File: config.mk
export PLATFORM = asap7
export DESIGN_NAME = mxpl_stream
export DESIGN_NICKNAME = d
export VERILOG_FILES = /design/src/rtl/mxpl_stream.sv
export SDC_FILE = /design/constraint.sdc
export NUM_CORES = 1
export LEC_CHECK = 0
export CAP_MARGIN = 0
export CELL_PAD_IN_SITES_DETAIL_PLACEMENT = 1
export CELL_PAD_IN_SITES_GLOBAL_PLACEMENT = 2
export CORE_ASPECT_RATIO = 1.5
export CORE_MARGIN = 3
export CORE_UTILIZATION = 38
export CORNER = BC
export CTS_BUF_LIST = BUFx2_ASAP7_75t_R BUFx4_ASAP7_75t_R BUFx8_ASAP7_75t_R
export DETAILED_ROUTE_END_ITERATION = 8
export DONT_BUFFER_PORTS = 1
export PLACE_DENSITY_LB_ADDON = 0.15
export RECOVER_POWER = 100
export SYNTH_ARGS = -nofsm -noshare
export SYNTH_HDL_FRONTEND = slang
export SYNTH_SLANG_ARGS = --single-unit
File: constraint.sdc
# times in ps, capacitances in fF
create_clock -name clk -period 330 [get_ports clk]
set_input_delay 33 -clock clk [delete_from_list [all_inputs] [get_ports clk]]
set_output_delay 33 -clock clk [all_outputs]
set_load 5 [all_outputs]
File: src/rtl/mxpl_stream.sv
// rtl/mxpl_stream.sv - streaming max/average pooling unit with optional ReLU clamp
module mxpl_stream #(
    parameter int DATAW = 20,
    parameter int WIN   = 4,
    parameter int CNTW  = 4
) (
    input  logic                    clk,
    input  logic                    reset,
    input  logic                    flush,
    input  logic [1:0]              mode,
    input  logic                    in_valid,
    output logic                    in_ready,
    input  logic signed [DATAW-1:0] in_data,
    output logic                    out_valid,
    input  logic                    out_ready,
    output logic signed [DATAW-1:0] out_data
);

    localparam int              SUMW   = DATAW + CNTW;
    localparam bit              AVG_OK = ((WIN & (WIN - 1)) == 0);
    localparam int              SHIFT  = $clog2(WIN);
    localparam logic [CNTW-1:0] LAST   = CNTW'(WIN - 1);

    logic [CNTW-1:0]         cnt_q, cnt_d;
    logic signed [SUMW-1:0]  acc_q, acc_d;
    logic [1:0]              mode_q, mode_d;
    logic                    out_valid_q, out_valid_d;
    logic signed [DATAW-1:0] out_data_q, out_data_d;

    logic                    accept;
    logic                    first_beat;
    logic                    last_beat;
    logic [1:0]              mode_eff;
    logic                    avg_en;
    logic signed [SUMW-1:0]  in_ext;
    logic signed [SUMW-1:0]  acc_new;
    logic signed [DATAW-1:0] pool_res;
    logic signed [DATAW-1:0] final_res;

    // Only the completing beat has to wait for a pending result to drain.
    assign in_ready   = !flush && !(out_valid_q && !out_ready && (cnt_q == LAST));
    assign accept     = in_valid && in_ready;
    assign first_beat = (cnt_q == '0);
    assign last_beat  = (cnt_q == LAST);
    // The first beat of a window uses the live mode; later beats use the captured one.
    assign mode_eff   = first_beat ? mode : mode_q;
    assign avg_en     = AVG_OK && mode_eff[0];
    assign in_ext     = {{CNTW{in_data[DATAW-1]}}, in_data};
    assign out_valid  = out_valid_q;
    assign out_data   = out_data_q;

    // Accumulator update and final result for the beat currently offered.
    always_comb begin
        acc_new   = acc_q;
        pool_res  = '0;
        final_res = '0;
        if (first_beat) begin
            acc_new = in_ext;
        end else if (avg_en) begin
            acc_new = acc_q + in_ext;
        end else if (in_ext > acc_q) begin
            acc_new = in_ext;
        end
        if (avg_en) begin
            pool_res = DATAW'(acc_new >>> SHIFT);
        end else begin
            pool_res = DATAW'(acc_new);
        end
        final_res = (mode_eff[1] && pool_res[DATAW-1]) ? '0 : pool_res;
    end

    // Next-state for window counter, accumulator, captured mode and output register.
    always_comb begin
        cnt_d       = cnt_q;
        acc_d       = acc_q;
        mode_d      = mode_q;
        out_valid_d = out_valid_q;
        out_data_d  = out_data_q;
        if (flush) begin
            cnt_d = '0;
            acc_d = '0;
        end else if (accept) begin
            if (first_beat) begin
                mode_d = mode;
            end
            acc_d = acc_new;
            cnt_d = last_beat ? '0 : cnt_q + CNTW'(1);
        end
        if (accept && last_beat) begin
            out_valid_d = 1'b1;
            out_data_d  = final_res;
        end else if (out_valid_q && out_ready) begin
            out_valid_d = 1'b0;
        end
    end

    // State registers with synchronous active-low reset taking priority.
    always_ff @(posedge clk) begin
        if (!reset) begin
            cnt_q       <= '0;
            acc_q       <= '0;
            mode_q      <= '0;
            out_valid_q <= 1'b0;
            out_data_q  <= '0;
        end else begin
            cnt_q       <= cnt_d;
            acc_q       <= acc_d;
            mode_q      <= mode_d;
            out_valid_q <= out_valid_d;
            out_data_q  <= out_data_d;
        end
    end

endmodule

# After elaboration in Yosys (flattened, before gate mapping)
# Index checks and enable logic that the tools add are counted.
# Widths: inputs -> output; s select.
classes:
  addsub: 2
  n_lt_le_gt_ge: 1
  eq_ne: 1
  muxes: 9
  bitwise: 2
  reduce_logical: 16
ops:
  columns: ["operator", "n"]
  rows:
  - ["$mux 24", 3]
  - ["$mux 20", 2]
  - ["$add 24x20->24", 1]
  - ["$gt 20x24->1", 1]
  - ["$logic_and 1x1->1", 7]
  - ["$add 4x1->4 const B", 1]
  - ["$eq 4x2->1 const B", 1]
  - ["$logic_not 4->1", 1]
  - ["$mux 4", 1]
  - ["$reduce_and 2->1", 2]
  - ["$logic_not 1->1", 3]
  - ["$reduce_bool 3->1", 1]
  - ["$mux 1", 2]
  - ["$mux 2", 1]
  - ["$not 1->1", 2]
  - ["$reduce_bool 2->1", 1]
  - ["$reduce_or 2->1", 1]
totals:
  regBits: 51
  output_inout_bits: 22

# Longest topological paths before layout
# Gate-level depths: netlist of run 1.
logic_depth:
  depth_word: 8
  ltp_mapped: 14
  depth_no_buf: 14

# Least setup slack after synthesis of run 1
# Ideal clock, no wire load.
synth_path:
  path_kind: "register to register"
  start: "reg acc_q[0]"
  end: "reg acc_q[22]"
  setup_ps: 9.2
  arrival_time_ps: 335.3
  setup_slack_ps: -14.5
  stages_incl_launch_ff: 15
  path_buffers: 0
  period_less_slack_ps: 344.5
  cell_sequence: "DFFHQNx1 -> INVx1 -> AND2x2 -> FAx1 -> INVx1 -> OA211x2 -> OA31x2 -> NOR2x1 -> AO21x1 -> OA21x2 -> OA21x2 -> AO221x1 -> OA211x2 -> OR3x1 -> AO32x1"
synth_between:
  elab_chain_len: 3
  elab_cells_between_ends: 6
  classes_between: "add/sub (1); order compare (1); mux (2); reduce/logical (2)"
synth_lines:
  columns: ["element", "line", "text"]
  rows:
  - ["start, declared", "25", "logic signed [SUMW-1:0] acc_q, acc_d;"]
  - ["start signal, assigned", "101", "acc_q <= '0;"]
  - ["start signal, assigned", "107", "acc_q <= acc_d;"]
  - ["$add 24x20->24 or $gt 20x24->1 (tied branches)", "60, 61", null]
  - ["$mux 24 or $reduce_bool 3->1 (tied branches)", null, null]
  - ["$mux 24 or $reduce_and 2->1 (tied branches)", null, null]
# Parallel ways exist; a longest one is shown, timed or not.
# A chain may end at the register's enable or synchronous reset.

# Final worst setup path of run 1
layout_path:
  start: "reg acc_q[18]"
  end: "reg out_data_q[12], in the netlist out_data[12]"
layout_between:
  elab_chain_len: 7
  elab_cells_between_ends: 8
  classes_between: "add/sub (1); order compare (1); mux (5); reduce/logical (1)"
layout_lines:
  columns: ["element", "line", "text"]
  rows:
  - ["$gt 20x24->1", "61", "end else if (in_ext > acc_q) begin"]
  - ["$mux 24", "61", null]
  - ["$mux 24 *", "59", "end else if (avg_en) begin"]
  - ["$mux 24 *", "57", "if (first_beat) begin"]
  - ["$mux 20 *", "64", "if (avg_en) begin"]
  - ["$logic_and 1x1->1", "69", "final_res = (mode_eff[1] && pool_res[DATAW-1]) ? '0 : pool_res;"]
  - ["$mux 20 *", "69", null]
  - ["end signal, assigned", "110", "out_data_q <= out_data_d;"]
  - ["end, declared", "28", "logic signed [DATAW-1:0] out_data_q, out_data_d;"]
# Every way passes the cells marked *; elsewhere a longest branch is shown, timed or not. The select of a mux whose other input is x is not followed.

==> results of run 1 <==
layer usage:
metal	up-vias	track usage, %
M1	2879	-
M2	4429	13.8
M3	342	18.5
M4	72	1.85
M5	0	2.76
M6	0	0
M7	-	0
state kept, by name, summed over array words and instances (netlist names):
| name | cells |
|---|---|
| out_data | 20 |
| mode_q | 2 |
| acc_q | 24 |
| cnt_q | 4 |
| out_valid | 1 |
per-stage QoR:
step	utilization [%]	worst slack, ps	TNS (ps)	cell area (sq um)
global route	44.3	-4.59	-33.8	98.2
CTS	43.7	-0.0175	-0.0175	96.9
detailed placement	42.8	-5.03	-8.24	94.8
finish	44.3	0.445	0	98.2
global placement	42.8	-4.47	-4.47	94.8
floorplan	-	-4.19	-35.7	86.8
cell type report:
cell class / count / area (sq um) / area share, %
repair buffers: 122 / 11.5 / 11.8
well taps: 134 / 3.91 / 3.98
inverters: 83 / 3.65 / 3.71
clock inverters: 3 / 0.481 / 0.490
multi-input cells: 564 / 63.2 / 64.4
flip-flops and latches: 51 / 14.9 / 15.2
clock buffers: 5 / 0.510 / 0.520
cells by family after synthesis:
logic type,count (synthesis),synth area share (%)
xor gates and xnor gates,34,6.35
and+or+nand+nor,253,27.0
AOI/OAI and AO/OA,263,37.0
DFF,51,17.2
adders and majority gates,14,2.21
buffers and inverters,147,10.2
worst min path at each step:
| stage | from | end | slack, ps |
|---|---|---|---|
| CTS | in_data[15] | acc_q[15] | 0.4 |
| floorplan | out_data[0] | out_data[0] | 34 |
| detailed placement | reset | out_valid | 36 |
| finish | out_ready | out_valid | 4 |
| global route | in_data[3] | acc_q[3] | 2 |
| global placement | out_data[3] | out_data[3] | 35 |
power by group:
part | switching (mW) | internal (mW)
combinational | 0.131 | 0.121
sequential | 0.00401 | 0.236
clock | 0.0960 | 0.0437
total | 0.231 | 0.401
critical path, delay by kind of cell, from the launching register on:
family,cells,cell delay [ps]
AO/OA/AOI/OAI,4,85
XOR/XNOR,1,23
buffers and inverters,2,29
flip-flops,1,45
AND/OR/NAND/NOR,6,135
layout by cell type (no fill, tap or decap), drive strengths merged, types with 3 or more instances in the layout:
cell    synthesis  routed
BUF            64     127
INV            83      85
AO21           66      66
DFFHQN         51      51
NAND2          47      47
AND2           43      43
AND3           38      38
OA211          37      37
OR3            32      32
NOR2           27      27
OA21           26      26
XNOR2          26      26
OR2            21      21
OAI22          21      21
AO32           19      19
AOI21          18      18
AND4           18      18
OR4            17      17
AOI211         13      13
MAJ            13      13
OAI21          12      12
AO22           10      10
AOI22          10      10
XOR2            8       8
AO221           8       8
AOI221          6       6
NOR3            5       5
OA22            5       5
OA222           4       4
OA31            4       4
NAND3           3       3
timing repair:
item,in CTS,in global routing
hold buffers,5,1
setup buffers,7,10
endpoints found under the hold margin,11,1
gates resized for setup,2,10
pin swaps,5,13
setup endpoints to repair,15,21
==> out/summary.txt, run 1 <==
Cell type of the slowest stage on the worst timing path - DFFHQNx1
Lkg Pwr - 69.7 nW
Cell area after technology mapping - 86.6 sq um
Final HPWL DP - 2330 um
PortBufs - 0
Final-layout worst hold slack - 4.02 ps
Crit path top cell by count - AO21x1
Largest net degree at the start of global routing - 31
Post-synthesis cell type count - 46
Flop2flop setup slack - 0.4 ps
RePlAce Congestion - 0.578
Cell at the root of the clock tree - BUFx4
Number of buffers added by the clock tree synthesis step - 5
Worst setup skew after layout - 5.11 ps
Total power consumption of the routed design - 0.632 mW
Number of nets in the layout - 855
Cells taking the most area after synthesis - DFFHQNx1, AO21x1, OA211x2
Share of final-layout standard cells stronger than drive strength 1 - 40.2%
Ratio of routed vias to standard cells - 8.03
Critical-path maximum fanout - 4
Worst-Skew Late Latency - 49 ps
Result of the run - complete, no violations
Number of detailed-routing iterations run before antenna repair - 4
Die width - 18.3 um
Data arrival time of the worst path - 369 ps
Antenna diode count - 0
Sum of M4 wire segment lengths after detailed routing - 196 um
CP endpoint - out_data[12]
Portion of the post-synthesis area used by sequential elements - 17.2%
Level count of the clock H-tree - 2
Count of filler cells inserted in the layout - 1485
Number of nets with antenna violations after routing - 0
Max IR drop VDD - 2300 uV
Routed wire length - 2990 um
Synth Warn # - 1
Tightest Pin Transition - 107 ps
Area grow syn2layout - 13.4%
Timing-limited maximum frequency - 3.03 GHz
Commonest cells in the synthesized netlist - INVx1, AO21x1, BUFx2, DFFHQNx1, NAND2x1
WHS Path Cells - 3
Post-route DRC violation count - 0
Count of pins over their slew limit - 0
Proportion of netlist area held by the largest area contributor - 17.2%
Maximum capacitance violations - 0
Flip-flop cell with the highest count after synthesis - DFFHQNx1
# rows - 67
Library cell with the highest instance count after synthesis - INVx1
Initial Utilization - 39.1%
Total number of vias - 7722
Synthesis-stage register bit count - 51
Total clock sinks - 51
Longest Clk Path Bufs - 2
Post-detailed-route wirelength per cell - 3.11 um
Die Y-Extent - 24.5 um
Tot GR Track Use - 7.72%
Reg-to-Reg Start - acc_q[18]
Class of the worst hold path - primary input to flop
Library cell with the largest summed area after synthesis - DFFHQNx1
Routed length on M2 - 995 um
Cell count after synthesis - 762
Die area - 449 sq um
Via count of the first global-routing pass - 7294
TritonCTS clock tree - built
Number of setup violations in the final report - 0
Endpoint kind of the worst setup timing path - flop
Cells along the critical path - XNOR2x1 -> OR4x1 -> AO21x1 -> OR5x1 -> AND4x2 -> OR3x2 -> BUFx3 -> BUFx6f -> NAND2x2 -> OA222x2 -> AND3x1 -> AO21x1 -> AO32x1
Crit. Startpoint - acc_q[18]
Maximum cell stage delay along the critical path - 45 ps
Clock-pin slew reported for the worst setup and hold paths after clock tree synthesis - 25 ps
PwrDens - 6430 mW/mm^2
Async S/R FF share, synth - 0%
Worst Setup Start Kind - flop
Routed length on M3 - 1640 um
I/O pin total - 49
Cell Count, Final, Fillers Out - 962
Data required, critical path - 370 ps
Minimum period implied by the final worst setup slack - 330 ps
Final Cycle Share - 99.9%
Final Hold Fails - 0
Core footprint - 222 sq um
Number of cells on the worst reg-to-reg path - 13
Reg-to-reg critical path endpoint - out_data[12]
Remaining Overflow, GRT - 0
Unrepaired setup endpoints after global routing - yes
Number of instances in the placed design - 931
Critical setup path kind - flop to flop
Highest Signal Layer - M5
Average size of a mapped cell - 0.114 sq um
Wire length of the first global-routing pass - 4310 um
Worst slew margin - 66.7%
Nets in the synthesized netlist - 790
Iteration-0 DRC count of the detailed router - 119
Power figures use the tool's default switching activity.
==> run 2, diff against run 1 <==
- CORE_ASPECT_RATIO: 1.5 -> unset
==> run 2 against run 1 <==
Compared with the run above:
- the run now ends with negative setup slack unresolved
- sequential share of layout area rose by 0.46 points
- via count rose by 1.1%
- register-to-register slack got worse by 2 ps
- sequential cell count did not move
- power fell by 0.51%
- routed wire length fell by 3.3%
- clock-buffer cell count did not move
- combinational power fell by 5%
- largest power group is now registers
==> out/summary.txt, run 2 (synthesis gave the netlist of run 1 again) <==
Data arrival time of the worst path - 369 ps
Cell type of the slowest stage on the worst timing path - DFFHQNx1
GR M4 Demand/Resource - 2.43%
Flip-flop count of the largest register after layout - 24
Number of detailed-routing iterations run before antenna repair - 4
Most common cell after layout, fill and taps aside - BUFx3
Hold EP - out_data[6]
RePlAce Congestion - 0.593
Die Y-Extent - 21.1 um
Worst min-delay path startpoint - in_data[6]
Via count of the first global-routing pass - 6916
Tightest Pin Transition - 81.0 ps
Routed wire length - 2890 um
Total clock sinks - 51
I/O pin total - 49
Number of setup violations in the final report - 4
Minimum period implied by the final worst setup slack - 332 ps
Maximum cell stage delay along the critical path - 45 ps
Total number of vias - 7806
Maximum capacitance violations - 0
Die width - 21.1 um
Cells along the critical path - XNOR2x1 -> OR4x1 -> AO21x1 -> OR5x1 -> AND4x2 -> OR3x2 -> AND2x4 -> AO32x1 -> AO21x2 -> AO21x2 -> BUFx6f -> OAI22x1
WHS Path Cells - 3
Worst slew margin - 74.7%
Final HPWL DP - 2200 um
Post-placement worst setup slack - -0.729 ps
Count of pins over their slew limit - 0
Flop2flop setup slack - -2 ps
Ratio of routed vias to standard cells - 8.48
Reg-to-reg critical path endpoint - out_data[9]
Critical-path maximum fanout - 6
Post-route setup slack - -1.88 ps
Number of buffers added by the clock tree synthesis step - 5
PwrDens - 6590 mW/mm^2
Wire length of the first global-routing pass - 4230 um
Most used cells in the layout excluding fill and tap cells - BUFx3, INVx1, AO21x1
Largest net degree at the start of global routing - 31
TritonCTS clock tree - built
M2 capacity usage during global routing - 17.3%
Lkg Pwr - 66.9 nW
Remaining Overflow, GRT - 0
Crit path top cell by count - AO21x2
Number of instances in the placed design - 893
# rows - 55
Register with the most flip-flops - acc_q
Cell Count, Final, Fillers Out - 920
Tot GR Track Use - 7.43%
Clock-pin slew reported for the worst setup and hold paths after clock tree synthesis - 29 ps
Top Usage Layer GRT - M2
Die area - 445 sq um
Crit. Startpoint - acc_q[18]
Top delay family on crit path - simple AND/OR/NAND/NOR gates
Area grow syn2layout - 10.1%
Result of the run - complete, but fails checks
Iteration-0 DRC count of the detailed router - 235
Endpoint kind of the worst setup timing path - flop
Share of final-layout standard cells stronger than drive strength 1 - 38.5%
Max IR drop VDD - 1900 uV
Number of cells on the worst reg-to-reg path - 12
Data required, critical path - 367 ps
Unrepaired setup endpoints after global routing - yes
Cell at the root of the clock tree - BUFx4
Critical setup path kind - flop to flop
Worst-Skew Late Latency - 50 ps
Number of nets with antenna violations after routing - 0
Initial Utilization - 38.7%
Worst Setup Start Kind - flop
Final core utilization - 42.6%
PortBufs - 0
Final Hold Fails - 0
Longest Clk Path Bufs - 2
Reg-to-Reg Start - acc_q[18]
Timing-limited maximum frequency - 3.01 GHz
Post-detailed-route wirelength per cell - 3.14 um
Final Cycle Share - 101%
Number of nets in the layout - 837
Level count of the clock H-tree - 2
Class of the worst hold path - primary input to flop
Violated checks - negative setup slack
GR Util M3 - 14.9%
Post-route DRC violation count - 0
Count of buffer and inverter cells on the critical path - 1
Antenna diode count - 0
Core footprint - 224 sq um
Worst setup skew after layout - 5.31 ps
-- run 2: changes by cell type in the layout (fill, tap and decap cells not counted), moves of 2 or more --
cell / before / now
BUFx3: 97 / 88
BUFx6f: 17 / 8
NAND2x1: 44 / 46
NAND2x2: 3 / 1
-- run 2: through the flow --
step	setup TNS, ps	total power, mW	cell area [sq um]	hold WS [ps]
final	-5.88	0.629	95.4	0.474
after global routing	-92.6	0.644	95.4	0.132
after CTS	0	0.625	94.2	0.0151
after detailed placement	-0.729	0.479	92.4	35.2
after global placement	0	0.478	92.4	35.1
after floorplan	-35.7	0.448	86.8	34.3
-- run 2: what timing repair did --
action	CTS	global route
endpoints found under the hold margin	11	0
hold buffers	4	0
setup buffers	4	10
resized for setup	4	5
gates cloned	1	0
pin swaps	7	14
endpoints found under the setup margin	9	27
-- run 2: final cells by class --
cell class / count / area, sq um
clock inverter: 3 / 0.539
fill: 1514 / 128
tap: 110 / 3.21
timing repair buffer: 104 / 9.45
multi-input combinational: 564 / 63.1
clock buffer: 5 / 0.510
inverter: 83 / 3.65
sequential: 51 / 14.9
-- run 2: worst reg2reg max path, stage delays in order (launching register included) --
cell,delay [ps]
DFFHQNx1,45
XNOR2x1,25
OR4x1,33
AO21x1,20
OR5x1,27
AND4x2,16
OR3x2,31
AND2x4,22
AO32x1,23
AO21x2,20
AO21x2,24
BUFx6f,17
OAI22x1,18
-- run 2: power breakdown --
part	internal [mW]	leakage [nW]	total [mW]	switching, mW
clock network	0.0459	0.654	0.149	0.103
logic	0.113	57.8	0.239	0.126
registers	0.237	8.48	0.240	0.00393
total	0.395	66.9	0.629	0.233
-- run 2: how the worst max path moves through the flow --
stage,end,cells after the start
6_report,out_data[9],12
5_1_grt,out_data[9],12
4_1_cts,out_data[17],12
3_5_place_dp,acc_q[22],14
3_3_place_gp,acc_q[0],12
2_1_floorplan,acc_q[22],14
-- run 2: routing by layer --
metal | up-vias | wire (um)
M1 | 2841 | -
M2 | 4486 | 1160
M3 | 434 | 1390
M4 | 45 | 277
M5 | 0 | 59
M6 | 0 | 0
M7 | - | 0
